$ cat src/rtl/ft_tx_arbiter_if.sv
`default_nettype none
// ---------------------------------------------------------------------------
// ft_tx_arbiter_if : requester-side and bridge-side signals of ft_tx_arbiter
// Rev 1.0
// ---------------------------------------------------------------------------
interface ft_tx_arbiter_if #(
  parameter int NUM_CH    = 4,
  parameter int BUS_WIDTH = 16,
  parameter int LEN_W     = 8
);
  logic [NUM_CH-1:0]           req_valid;
  logic [NUM_CH*LEN_W-1:0]     req_len;
  logic [NUM_CH*BUS_WIDTH-1:0] req_data;
  logic [NUM_CH-1:0]           req_ready;
  logic [NUM_CH-1:0]           req_done;
  logic [BUS_WIDTH-1:0]        ui_din;
  logic [BUS_WIDTH/8-1:0]      ui_din_be;
  logic                        ui_din_valid;
  logic                        ui_din_full;

  modport master (
    input  req_valid, req_len, req_data, ui_din_full,
    output req_ready, req_done, ui_din, ui_din_be, ui_din_valid
  );

  modport slave (
    output req_valid, req_len, req_data, ui_din_full,
    input  req_ready, req_done, ui_din, ui_din_be, ui_din_valid
  );
endinterface
`default_nettype wire

$ cat src/rtl/ft_tx_arbiter.sv
`default_nettype none
// ---------------------------------------------------------------------------
// ft_tx_arbiter : round-robin packet arbiter, header {SYNC,ch,len} + payload
// Rev 1.0
// ---------------------------------------------------------------------------
module ft_tx_arbiter #(
  parameter int         NUM_CH    = 4,
  parameter int         BUS_WIDTH = 16,
  parameter int         LEN_W     = 8,
  parameter logic [3:0] SYNC      = 4'hA
) (
  input  logic           clk,
  input  logic           rst_n,
  input  logic           enable,
  ft_tx_arbiter_if.master bus,
  output logic           busy,
  output logic [3:0]     grant_ch
);

  localparam int CH_W = (NUM_CH > 1) ? $clog2(NUM_CH) : 1;

  localparam logic [1:0] S_IDLE = 2'd0;
  localparam logic [1:0] S_HDR  = 2'd1;
  localparam logic [1:0] S_PAY  = 2'd2;

  logic [1:0]           state;
  logic [CH_W-1:0]      rr_ptr;
  logic [CH_W-1:0]      gnt;
  logic [CH_W-1:0]      pick;
  logic                 pick_ok;
  logic [LEN_W-1:0]     words_left;
  logic [BUS_WIDTH-1:0] hdr;
  logic                 pay_xfer;

  logic [LEN_W-1:0]     len_arr  [NUM_CH];
  logic [BUS_WIDTH-1:0] data_arr [NUM_CH];

  generate
    for (genvar g = 0; g < NUM_CH; g++) begin : g_unpack
      assign len_arr[g]  = bus.req_len[g*LEN_W +: LEN_W];
      assign data_arr[g] = bus.req_data[g*BUS_WIDTH +: BUS_WIDTH];
    end
  endgenerate

  function automatic logic [CH_W-1:0] ch_add(input logic [CH_W-1:0] base, input int off);
    int s;
    s = (int'(base) + off) % NUM_CH;
    return CH_W'(s);
  endfunction

  // Scan from the farthest offset down so the nearest requester after rr_ptr wins.
  always_comb begin
    pick    = '0;
    pick_ok = 1'b0;
    for (int off = NUM_CH; off >= 1; off--) begin
      if (bus.req_valid[ch_add(rr_ptr, off)]) begin
        pick    = ch_add(rr_ptr, off);
        pick_ok = 1'b1;
      end
    end
  end

  assign pay_xfer = (state == S_PAY) && bus.req_valid[gnt] && !bus.ui_din_full;

  always_ff @(posedge clk or negedge rst_n) begin
    if (!rst_n) begin
      state      <= S_IDLE;
      rr_ptr     <= CH_W'(NUM_CH - 1);
      words_left <= '0;
      gnt        <= '0;
    end else begin
      case (state)
        S_IDLE: begin
          if (enable && pick_ok) begin
            gnt        <= pick;
            words_left <= len_arr[pick];
            state      <= S_HDR;
          end
        end
        S_HDR: begin
          if (!bus.ui_din_full) begin
            rr_ptr <= gnt;
            state  <= (words_left == '0) ? S_IDLE : S_PAY;
          end
        end
        S_PAY: begin
          if (pay_xfer) begin
            words_left <= words_left - LEN_W'(1);
            if (words_left == LEN_W'(1)) state <= S_IDLE;
          end
        end
        default: state <= S_IDLE;
      endcase
    end
  end

  // words_left still holds the latched length while in HDR.
  always_comb begin
    hdr                          = '0;
    hdr[BUS_WIDTH-1 -: 4]        = SYNC;
    hdr[BUS_WIDTH-5 -: 4]        = 4'(gnt);
    hdr[LEN_W-1:0]               = words_left;
  end

  always_comb begin
    bus.ui_din       = '0;
    bus.ui_din_valid = 1'b0;
    bus.req_ready    = '0;
    bus.req_done     = '0;
    case (state)
      S_HDR: begin
        bus.ui_din       = hdr;
        bus.ui_din_valid = !bus.ui_din_full;
        bus.req_done[gnt] = !bus.ui_din_full && (words_left == '0);
      end
      S_PAY: begin
        bus.ui_din         = data_arr[gnt];
        bus.ui_din_valid   = pay_xfer;
        bus.req_ready[gnt] = pay_xfer;
        bus.req_done[gnt]  = pay_xfer && (words_left == LEN_W'(1));
      end
      default: ;
    endcase
  end

  // Byte enables are all ones in operation but forced low under reset.
  assign bus.ui_din_be = {(BUS_WIDTH/8){rst_n}};
  assign busy          = (state != S_IDLE);
  assign grant_ch      = busy ? 4'(gnt) : 4'd0;

endmodule
`default_nettype wire
$ cat src/flat_wrapper.sv
// flat-port wrapper written by rule: the top's interface ports become plain ports
module ft_tx_arbiter_flat 
#(
  parameter int         NUM_CH    = 4,
  parameter int         BUS_WIDTH = 16,
  parameter int         LEN_W     = 8,
  parameter logic [3:0] SYNC      = 4'hA
)
  (clk, rst_n, enable, busy, grant_ch, bus_req_valid, bus_req_len, bus_req_data, bus_ui_din_full, bus_req_ready, bus_req_done, bus_ui_din, bus_ui_din_be, bus_ui_din_valid);
  ft_tx_arbiter_if #(.NUM_CH(NUM_CH), .BUS_WIDTH(BUS_WIDTH), .LEN_W(LEN_W)) bus_i ();
  input  logic clk;
  input  logic rst_n;
  input  logic enable;
  output logic busy;
  output logic [3:0] grant_ch;
  input wire logic [$bits(bus_i.req_valid)-1:0] bus_req_valid;
  input wire logic [$bits(bus_i.req_len)-1:0] bus_req_len;
  input wire logic [$bits(bus_i.req_data)-1:0] bus_req_data;
  input wire logic [$bits(bus_i.ui_din_full)-1:0] bus_ui_din_full;
  output wire logic [$bits(bus_i.req_ready)-1:0] bus_req_ready;
  output wire logic [$bits(bus_i.req_done)-1:0] bus_req_done;
  output wire logic [$bits(bus_i.ui_din)-1:0] bus_ui_din;
  output wire logic [$bits(bus_i.ui_din_be)-1:0] bus_ui_din_be;
  output wire logic [$bits(bus_i.ui_din_valid)-1:0] bus_ui_din_valid;
  assign bus_i.req_valid = bus_req_valid;
  assign bus_i.req_len = bus_req_len;
  assign bus_i.req_data = bus_req_data;
  assign bus_i.ui_din_full = bus_ui_din_full;
  assign bus_req_ready = bus_i.req_ready;
  assign bus_req_done = bus_i.req_done;
  assign bus_ui_din = bus_i.ui_din;
  assign bus_ui_din_be = bus_i.ui_din_be;
  assign bus_ui_din_valid = bus_i.ui_din_valid;
  ft_tx_arbiter #(.NUM_CH(NUM_CH), .BUS_WIDTH(BUS_WIDTH), .LEN_W(LEN_W), .SYNC(SYNC)) u_core (.clk(clk), .rst_n(rst_n), .enable(enable), .bus(bus_i), .busy(busy), .grant_ch(grant_ch));
endmodule
$ cat config.mk
export PLATFORM = ihp-sg13g2
export DESIGN_NAME = ft_tx_arbiter_flat
export DESIGN_NICKNAME = d
export VERILOG_FILES = /design/src/rtl/ft_tx_arbiter_if.sv /design/src/rtl/ft_tx_arbiter.sv /design/src/flat_wrapper.sv
export SDC_FILE = /design/constraint.sdc
export NUM_CORES = 1
export LEC_CHECK = 0
export ABC_CLOCK_PERIOD_IN_PS = 1150
export BUFFER_PORTS_ARGS = -buffer_cell sg13g2_buf_4
export CORE_MARGIN = 22
export CORE_UTILIZATION = 42
export DETAILED_ROUTE_END_ITERATION = 16
export MAX_ROUTING_LAYER = Metal4
export PLACE_DENSITY_LB_ADDON = 0.1
export REMOVE_ABC_BUFFERS = 1
export SETUP_SLACK_MARGIN = 0.4
export SLEW_MARGIN = 20
export SYNTH_ARGS = -nofsm -noshare
export SYNTH_HDL_FRONTEND = slang
export SYNTH_SLANG_ARGS = --single-unit
$ cat constraint.sdc
create_clock -name clk -period 1.15 [get_ports clk]
set_clock_uncertainty 0.1 [all_clocks]
set_input_delay 0.0575 -clock clk [delete_from_list [all_inputs] [get_ports clk]]
set_output_delay 0.0575 -clock clk [all_outputs]
set_load 0.01 [all_outputs]
==> flow_metrics.tcl, run 1 <==
set metrics [dict create \
    worstSetupPathType "flip-flop to primary output" \
    finalSetupViolCount 36 \
    drive_gt1_share_pct 49.6 \
    die_w_microns 133 \
    status "finished, violations left" \
    routed_wirelength_mm 14.2 \
    worst_slack_ps -375 \
    netlist_instances 231 \
    fp-row-count 23 \
    p_per_area_nw_per_um2 875 \
    grt-ovfl-total 0 \
    vias 2662 \
    syn_to_final_growth_pct 98.3 \
    cts-root-buf "buf_4" \
    dp.final_hpwl_mm 10.2 \
    violations "negative setup slack" \
    numPlacedInstances 408 \
    post_dp_cell_area_sq_um 5650 \
    synth-seq-cells 14 \
    arrival_ps 1370 \
    wl_per_cell_microns 31.6 \
    finalWeightedCongestion 0.739 \
    cp-start-kind "flip-flop" \
    yosysUniqueCellTypes 29 \
    fmax_mhz 656 \
    grt_pass1_vias 2644 \
    p_total_mw 5.82 \
    vdd_drop_max_mv 9.66 \
    worstPathMaxFanout 4 \
    layoutNonFillerInstCount 448 \
    clk_latency_ps 180 \
    cts_sinks 14 \
    tns_ps -6370 \
    tightestPinTransition_ps 272 \
    end_kind "primary output" \
    period_share_pct 133 \
    required_ps 990 \
    drtAntennaViolNets 0 \
    drv_slew 0 \
    hold_viol_final 0 \
    grt_setup_unrepaired "true" \
    fin_area_sq_um 6650 \
    clk_pin_slew_ps 50 \
    place_ws_ps -104 \
    grt_util_all_layers_pct 13.7 \
    worstHoldPathType "input port to flip-flop" \
    routed_via_density 5.94 \
    cts.path.max_buffers 2 \
    syn_avg_cell_area_sq_um 14.5 \
    grt_pass1_wl_mm 19.3 \
    maxCapViolCount 0 \
    io_buffers 133 \
    cts_htree_levels 1 \
    yosysSeqAreaShare_pct 20.5 \
    grt_max_degree 9 \
    drtIter0Drc 226 \
    io_pins 136 \
    cts_tree "built" \
    tap_cells 0 \
    cts_inserted_buffers 3 \
    die_h_microns 133 \
    final.min_clock_period_ps 1520 \
    nets 554 \
    max_slew_margin_pct 89.2 \
    insertedDiodeCount 0 \
    remaining_drc_errors 0 \
    initial_core_util_pct 43.4 \
    antenna_found_initial 0 \
    final_core_util_pct 86.1 \
    ctsHoldBuffers 0 \
    fanout_violations 0 \
    synth.yosys.warnings 1 \
    timing.hold.ws_ps 34.2 \
    p_leak_nw 157 \
    synthesis.area_sq_um 3350 \
    die-area_sq_um 17800 \
    firstDrtPassIters 4 \
    coreArea_sq_um 7720 \
]
-- cell usage after synthesis --
cell | number | share of area (%)
nor4_1 | 5 | 1.6
tielo | 1 | 0.22
dfrbpq_1 | 14 | 20
buf_16 | 1 | 1.4
nor4_2 | 2 | 1.3
a21o_1 | 4 | 1.5
nor2b_1 | 19 | 5.1
nor2_1 | 16 | 3.5
a21oi_1 | 11 | 3.0
nor3_2 | 5 | 2.4
or2_1 | 3 | 0.81
buf_4 | 4 | 1.7
nand2b_1 | 6 | 1.6
nand3b_1 | 4 | 1.5
nor2_2 | 1 | 0.32
mux4_1 | 16 | 18
and2_1 | 6 | 1.6
buf_2 | 5 | 1.4
or4_1 | 1 | 0.43
inv_1 | 15 | 2.4
a22oi_1 | 12 | 3.9
mux2_1 | 18 | 9.7
a221oi_1 | 2 | 0.87
nor3_1 | 6 | 1.6
nand2_1 | 18 | 3.9
o21ai_1 | 17 | 4.6
nand3_1 | 9 | 2.4
buf_1 | 9 | 1.9
nand2b_2 | 1 | 0.43
-- logic make-up after synthesis --
kind of cell	synth area share [%]
and+or+nand+nor	28.7
AOI/OAI and AO/OA	13.8
muxes	27.9
buffers and inverters	8.83
DFF	20.5
other	0.217
-- area by class of cell --
| class | count | area [sq um] |
|---|---|---|
| repair buffers | 232 | 3320 |
| inverters | 15 | 92.5 |
| tie cells | 2 | 14.5 |
| clock buffers | 3 | 43.5 |
| fillers | 251 | 1070 |
| flip-flops and latches | 14 | 691 |
| multi-input cells | 182 | 2480 |
-- flip-flops by register name (all words and copies together) (netlist names) --
name	cells
u_core.gnt	2
u_core.rr_ptr	2
u_core.state	2
u_core.words_left	8
-- worst max-delay path: stages (launching register included) --
cell,delay [ps]
dfrbpq_2,210
mux2_1,140
buf_1,80
mux2_1,110
nand3_1,100
nand2_1,70
nand3b_1,150
buf_4,140
nor3_2,70
buf_4,110
-- path summary, 6_finish.rpt --
kind / from / to / slack (ps) / depth (start not counted)
max in group asynchronous: rst_n / u_core.rr_ptr[1] / 700 / 2
worst max-delay path: u_core.gnt[1] / bus_req_done[0] / -370 / 9
worst max register to register: u_core.gnt[1] / u_core.words_left[5] / -230 / 10
min in group asynchronous: rst_n / u_core.state[0] / 190 / 2
worst min register to register: u_core.words_left[6] / u_core.words_left[6] / 330 / 3
worst min-delay path: bus_req_len[25] / u_core.words_left[1] / 30 / 3
-- what timing repair did --
action / CTS / global route
pin swaps: 12 / 29
setup endpoints to repair: 42 / 42
resized for setup: 70 / 40
setup buffers: 30 / 7
-- cell usage in the layout (no fill, tap or decap), types with 3 or more instances in the layout --
cell type,synthesis,routed
buf_4,4,133
nand2b_1,6,6
a21o_1,4,4
dfrbpq_2,0,3
nand3_1,9,9
or2_1,3,3
nand2_1,18,14
nand2_2,0,4
inv_1,15,13
nor2_1,16,8
mux4_1,16,16
nor4_2,2,5
mux2_1,18,18
and2_1,6,6
nand3b_1,4,4
buf_1,9,51
buf_2,5,17
nor2b_1,19,14
buf_16,1,5
o21ai_1,17,17
buf_8,0,29
nor2b_2,0,5
a21oi_1,11,9
a22oi_1,12,12
nor3_2,5,7
nor3_1,6,4
dfrbpq_1,14,11
nor2_2,1,9
-- per-layer routing --
| layer | GRT usage, % | vias to the layer above | wire [microns] |
|---|---|---|---|
| Metal5 | - | - | 0 |
| Metal2 | 27.0 | 1209 | 7750 |
| Metal3 | 13.5 | 154 | 5180 |
| Metal1 | - | 1299 | - |
| Metal4 | 0.449 | 0 | 1230 |
-- power by group --
part           switching, mW  internal [mW]  total, mW
sequential             0.197          0.996       1.19
combinational           1.74           2.68       4.42
clock                  0.111         0.0967      0.208
total                   2.05           3.77       5.82
Note: power is estimated with default switching activity, not from simulation.
==> run 2, diff against run 1 <==
==> constraint.sdc (replaced) <==
create_clock -name clk -period 1.15 [get_ports clk]
set_clock_uncertainty 0.1 [all_clocks]
set_input_delay 0.23 -clock clk [delete_from_list [all_inputs] [get_ports clk]]
set_output_delay 0.23 -clock clk [all_outputs]
set_load 0.01 [all_outputs]
==> flow_metrics.tcl, run 2 (synthesis results as in run 1) <==
set metrics [dict create \
    status "finished, violations left" \
    violations "negative setup slack" \
    layout_common_cells "buf_4 (134), buf_1 (52), buf_8 (26)" \
    nets 562 \
    worstHoldPathType "input port to async pin" \
    cts_tree "built" \
    layoutNonFillerInstCount 456 \
    p_per_area_nw_per_um2 881 \
    drtIter0Drc 275 \
    fp-row-count 23 \
    die-area_sq_um 17800 \
    cts_htree_levels 1 \
    final_common_cell "buf_4" \
    critPathBufInv 4 \
    metal3_usage_pct 13.2 \
    power.internal_mw 3.83 \
    die_h_microns 133 \
    dp.final_hpwl_mm 10.3 \
    hold_viol_final 0 \
    r2r-start "u_core.gnt[1]" \
    comb_power_share_pct 77.2 \
    drv_slew 0 \
    cts_sinks 14 \
    power_frac_seq_pct 19.1 \
    cts-root-buf "buf_4" \
    vias 2809 \
    wl_per_cell_microns 34.2 \
    fill_cells 248 \
    place_ws_ps -259 \
    io_pins 136 \
    largest_reg_flops 8 \
    insertedDiodeCount 0 \
    grt_pass1_vias 2626 \
    p_leak_nw 150 \
    tap_cells 0 \
    metal2_usage_pct 29.8 \
    required_ps 820 \
    antenna_found_initial 0 \
    routed_via_density 6.16 \
    vdd_drop_max_mv 8.51 \
    maxCapViolCount 0 \
    worstPathMaxFanout 2 \
    grt-ovfl-total 0 \
    die_w_microns 133 \
    wl_metal4_mm 1.79 \
    top_register "u_core.words_left" \
    cp_cell_sequence "inv_2 > nor4_2 > buf_2 > nand3_1 > nand2_2 > nand3b_1 > buf_1 > nor3_2 > buf_4" \
    io_buffers 133 \
    cp.depth 9 \
    cp_slowest_stage_delay_ps 210 \
    routed_wirelength_mm 15.6 \
    finalWeightedCongestion 0.760 \
    drive_gt1_share_pct 51.3 \
    final.min_clock_period_ps 1620 \
    worstSetupPathType "flip-flop to primary output" \
    remaining_drc_errors 0 \
    grt_util_all_layers_pct 14.4 \
    firstDrtPassIters 4 \
    rr_worst_depth 10 \
    cp_slowest_cell "dfrbpq_2" \
    r2r_setup_slack_ps -350 \
    switching_share_pct 35.9 \
    ff_latch_area_sq_um 699 \
    grt_setup_unrepaired "true" \
    rr_endpoint "u_core.words_left[1]" \
    wl_metal3_mm 5.52 \
    finalSetupViolCount 39 \
    cp-start-kind "flip-flop" \
    end_kind "primary output" \
    max_slew_margin_pct 89.0 \
    clkPwrFrac_pct 3.6 \
    drt-metal2-wl_mm 8.28 \
    tns_ps -11250 \
    syn_to_final_growth_pct 103 \
    cts.path.max_buffers 2 \
    tightestPinTransition_ps 275 \
    ctsHoldBuffers 0 \
    cp_top_family "simple AND/OR/NAND/NOR gates" \
    p_sw_mw 2.15 \
    multi_input_area_sq_um 2490 \
    numPlacedInstances 425 \
    busiest_layer "Metal2" \
    cts_inserted_buffers 3 \
    fanout_violations 0 \
    grt_pass1_wl_mm 20.2 \
    arrival_ps 1290 \
    fmax_mhz 615 \
    initial_core_util_pct 43.4 \
    period_share_pct 141 \
    clk_latency_ps 180 \
    clk_pin_slew_ps 60 \
    use_metal4_pct 0.766 \
    drtAntennaViolNets 0 \
    worst_slack_ps -475 \
    timing.hold.ws_ps 139 \
    coreArea_sq_um 7720 \
    grt_max_degree 9 \
]
run 2: changes by cell type in the layout (fill, tap and decap cells not counted), sizes merged:
| cell | previous run | this run |
|---|---|---|
| buf | 235 | 243 |
run 2: layer usage:
layer   up-vias  share of wire, %
Metal1     1311                 -
Metal2     1297                53
Metal3      201                35
Metal4        0                12
Metal5        -                 0
run 2: worst reg2reg max path: stages, from the launching register on:
cell	delay [ps]
dfrbpq_2	220
mux2_1	200
buf_1	80
a22oi_1	110
buf_2	130
buf_8	90
buf_8	70
nor4_2	30
a21oi_1	90
o21ai_1	90
a221oi_1	140
run 2: through the flow:
step	utilization [%]	total power [mW]	cell area [sq um]
after floorplan	-	2.96	3140
after global placement	75.4	4.47	5820
after detailed placement	75.4	4.52	5820
after CTS	84.7	5.41	6540
after global routing	88.0	6.25	6800
final	88.0	5.99	6800
run 2: layout make-up:
type | instances | area share, %
Clock buffer | 3 | 0.641
Inverter | 15 | 1.31
Multi-Input combinational cell | 182 | 36.6
Sequential cell | 14 | 10.3
Tie cell | 2 | 0.214
Timing Repair Buffer | 240 | 51.0
run 2: worst max-delay path by stage:
stage,startpoint,end,slack [ps]
floorplan,u_core.gnt[1],bus_ui_din_valid,-690
global placement,bus_req_valid[3],bus_req_done[3],-200
detailed placement,bus_req_valid[3],u_core.words_left[2],-260
CTS,u_core.words_left[0],bus_req_done[3],-340
global route,u_core.words_left[0],bus_req_done[0],-530
finish,u_core.words_left[0],bus_req_done[0],-470
run 2: power groups by stage:
stage	clock network (mW)	logic (mW)	registers [mW]
3_5_place_dp	0	3.42	1.09
6_report	0.217	4.62	1.15
5_1_grt	0.227	4.86	1.16
3_3_place_gp	0	3.38	1.09
2_1_floorplan	0	1.63	1.33
4_1_cts	0.205	4.08	1.12
run 2: what timing repair did:
item / 4_1_cts / 5_1_grt
pin swaps: 25 / 15
setup endpoints to repair: 42 / 42
resized for setup: 78 / 29
setup buffers: 15 / 13
==> run 3, diff against run 2 <==
--- a/config.mk
+++ b/config.mk
@@ -5,10 +5,10 @@
 export SDC_FILE = /design/constraint.sdc
 export NUM_CORES = 1
 export LEC_CHECK = 0
-export ABC_CLOCK_PERIOD_IN_PS = 1150
+export ABC_CLOCK_PERIOD_IN_PS = 2000
 export BUFFER_PORTS_ARGS = -buffer_cell sg13g2_buf_4
-export CORE_MARGIN = 22
-export CORE_UTILIZATION = 42
+export CORE_MARGIN = 20
+export CORE_UTILIZATION = 50
 export DETAILED_ROUTE_END_ITERATION = 16
 export MAX_ROUTING_LAYER = Metal4
 export PLACE_DENSITY_LB_ADDON = 0.1
==> constraint.sdc (replaced) <==
create_clock -name clk -period 2 [get_ports clk]
set_clock_uncertainty 0.1 [all_clocks]
set_input_delay 0.4 -clock clk [delete_from_list [all_inputs] [get_ports clk]]
set_output_delay 0.4 -clock clk [all_outputs]
set_load 0.01 [all_outputs]
==> flow_metrics.tcl, run 3 (synthesis results as in run 1) <==
set metrics [dict create \
    status "complete, no violations" \
    post_dp_cell_area_sq_um 5260 \
    cts.path.max_buffers 2 \
    cts_sinks 14 \
    grt_max_degree 9 \
    syn_to_final_growth_pct 69.6 \
    cts-root-buf "buf_4" \
    end_kind "primary output" \
    worstSetupPathType "input port to primary output" \
    routed_wirelength_mm 12.5 \
    required_ps 1500 \
    io_buffers 133 \
    cts_tree "built" \
    ctsHoldBuffers 0 \
    fin_area_sq_um 5680 \
    arrival_ps 1240 \
    maxCapViolCount 0 \
    drive_gt1_share_pct 44.3 \
    coreArea_sq_um 6170 \
    clk_latency_ps 170 \
    worstPathMaxFanout 7 \
    tap_cells 0 \
    cp_top_family "simple AND/OR/NAND/NOR gates" \
    fp-row-count 20 \
    rr_endpoint "u_core.words_left[5]" \
    multi_input_area_sq_um 2430 \
    rr_worst_depth 10 \
    cp_slowest_stage_delay_ps 110 \
    grt_util_all_layers_pct 14.4 \
    finalSetupViolCount 0 \
    drv_slew 0 \
    hold_viol_final 0 \
    grt_pass1_wl_mm 16.8 \
    cp-start-kind "input port" \
    p_leak_nw 102 \
    nets 503 \
    cts_htree_levels 1 \
    insertedDiodeCount 0 \
    grt_setup_unrepaired "true" \
    fill_cells 162 \
    largest_reg_flops 8 \
    antenna_found_initial 0 \
    holdPathEnd "u_core.rr_ptr[0]" \
    finalWeightedCongestion 0.782 \
    remaining_drc_errors 0 \
    firstDrtPassIters 4 \
    fmax_mhz 574 \
    drtIter0Drc 206 \
    cp_cell_sequence "buf_8 > mux2_1 > mux2_1 > nand3_1 > nand2_1 > nand3b_1 > buf_4 > nor3_2 > buf_4" \
    layout_common_cells "buf_4 (134), buf_1 (33), mux2_1 (18)" \
    top_register "u_core.words_left" \
    cts_inserted_buffers 3 \
    io_pins 136 \
    clk_pin_slew_ps 50 \
    r2r_setup_slack_ps 460 \
    vdd_drop_max_mv 3.36 \
    critPathBufInv 3 \
    wl_per_cell_microns 31.4 \
    grt_pass1_vias 2278 \
    initial_core_util_pct 54.3 \
    p_per_area_nw_per_um2 470 \
    grt-ovfl-total 0 \
    die-area_sq_um 14900 \
    tns_ps 0 \
    worstHoldPathType "flip-flop to flip-flop" \
    cp_slowest_cell "mux2_1" \
    r2r-start "u_core.gnt[1]" \
    max_slew_margin_pct 89.1 \
    die_h_microns 122 \
    fanout_violations 0 \
    whs_path_depth 2 \
    vias 2420 \
    p_total_mw 2.67 \
    tightestPinTransition_ps 273 \
    period_share_pct 87.1 \
    dp.final_hpwl_mm 9.87 \
    routed_via_density 6.10 \
    ff_latch_area_sq_um 693 \
    die_w_microns 122 \
    final_common_cell "buf_4" \
    final.min_clock_period_ps 1740 \
    drtAntennaViolNets 0 \
    min-delay-start "u_core.rr_ptr[0]" \
]
==> run 3: routing by layer <==
layer	wire length [microns]	part of all wire (%)	GRT usage, %	up-vias
Metal1	-	-	-	1192
Metal2	6840	55	27.8	1102
Metal3	4940	40	15.1	126
Metal4	700	5.6	0.228	0
Metal5	0	0	-	-
==> run 3: report_power, final <==
part           total [mW]  switching (mW)  internal [mW]
Combinational        1.84           0.799           1.04
Sequential          0.722           0.145          0.576
Clock               0.112          0.0569         0.0554
==> run 3: worst min-delay path: cells and delay by family (launching register included) <==
kind | cells | cell delay, ps
simple gates | 1 | 60
compound gates | 1 | 40
flops | 1 | 230
==> run 3: layout make-up <==
| class | instances | area share, % |
|---|---|---|
| multi-input combinational | 182 | 42.7 |
| timing repair buffer | 181 | 42.7 |
| sequential | 14 | 12.2 |
| inverter | 15 | 1.44 |
| clock buffer | 3 | 0.766 |
| tie | 2 | 0.255 |
==> run 3: per-stage QoR <==
step | hold slack [ps] | setup slack, ps | utilization [%] | cells
after floorplan | 191 | -15.0 | - | 213
after global placement | 215 | 285 | 85.3 | 371
after detailed placement | 237 | 241 | 85.3 | 371
after CTS | 252 | 335 | 88.6 | 379
after global routing | 288 | 185 | 92.1 | 397
final | 265 | 259 | 92.1 | 397
==> run 3: how the worst max path moves through the flow <==
stage	from	to	cells past startpoint
floorplan	u_core.gnt[1]	bus_ui_din_valid	4
global placement	bus_req_valid[0]	bus_req_done[0]	8
detailed placement	bus_req_valid[3]	bus_req_done[0]	8
CTS	u_core.gnt[1]	bus_req_done[0]	8
global route	u_core.words_left[1]	bus_req_done[2]	7
finish	bus_req_valid[3]	bus_req_done[0]	9
==> run 3: repair_timing <==
item                                    in CTS  in global routing
pin swaps                                    1                  3
endpoints found under the setup margin      24                 30
resized for setup                           20                 17
setup buffers                                5                 18
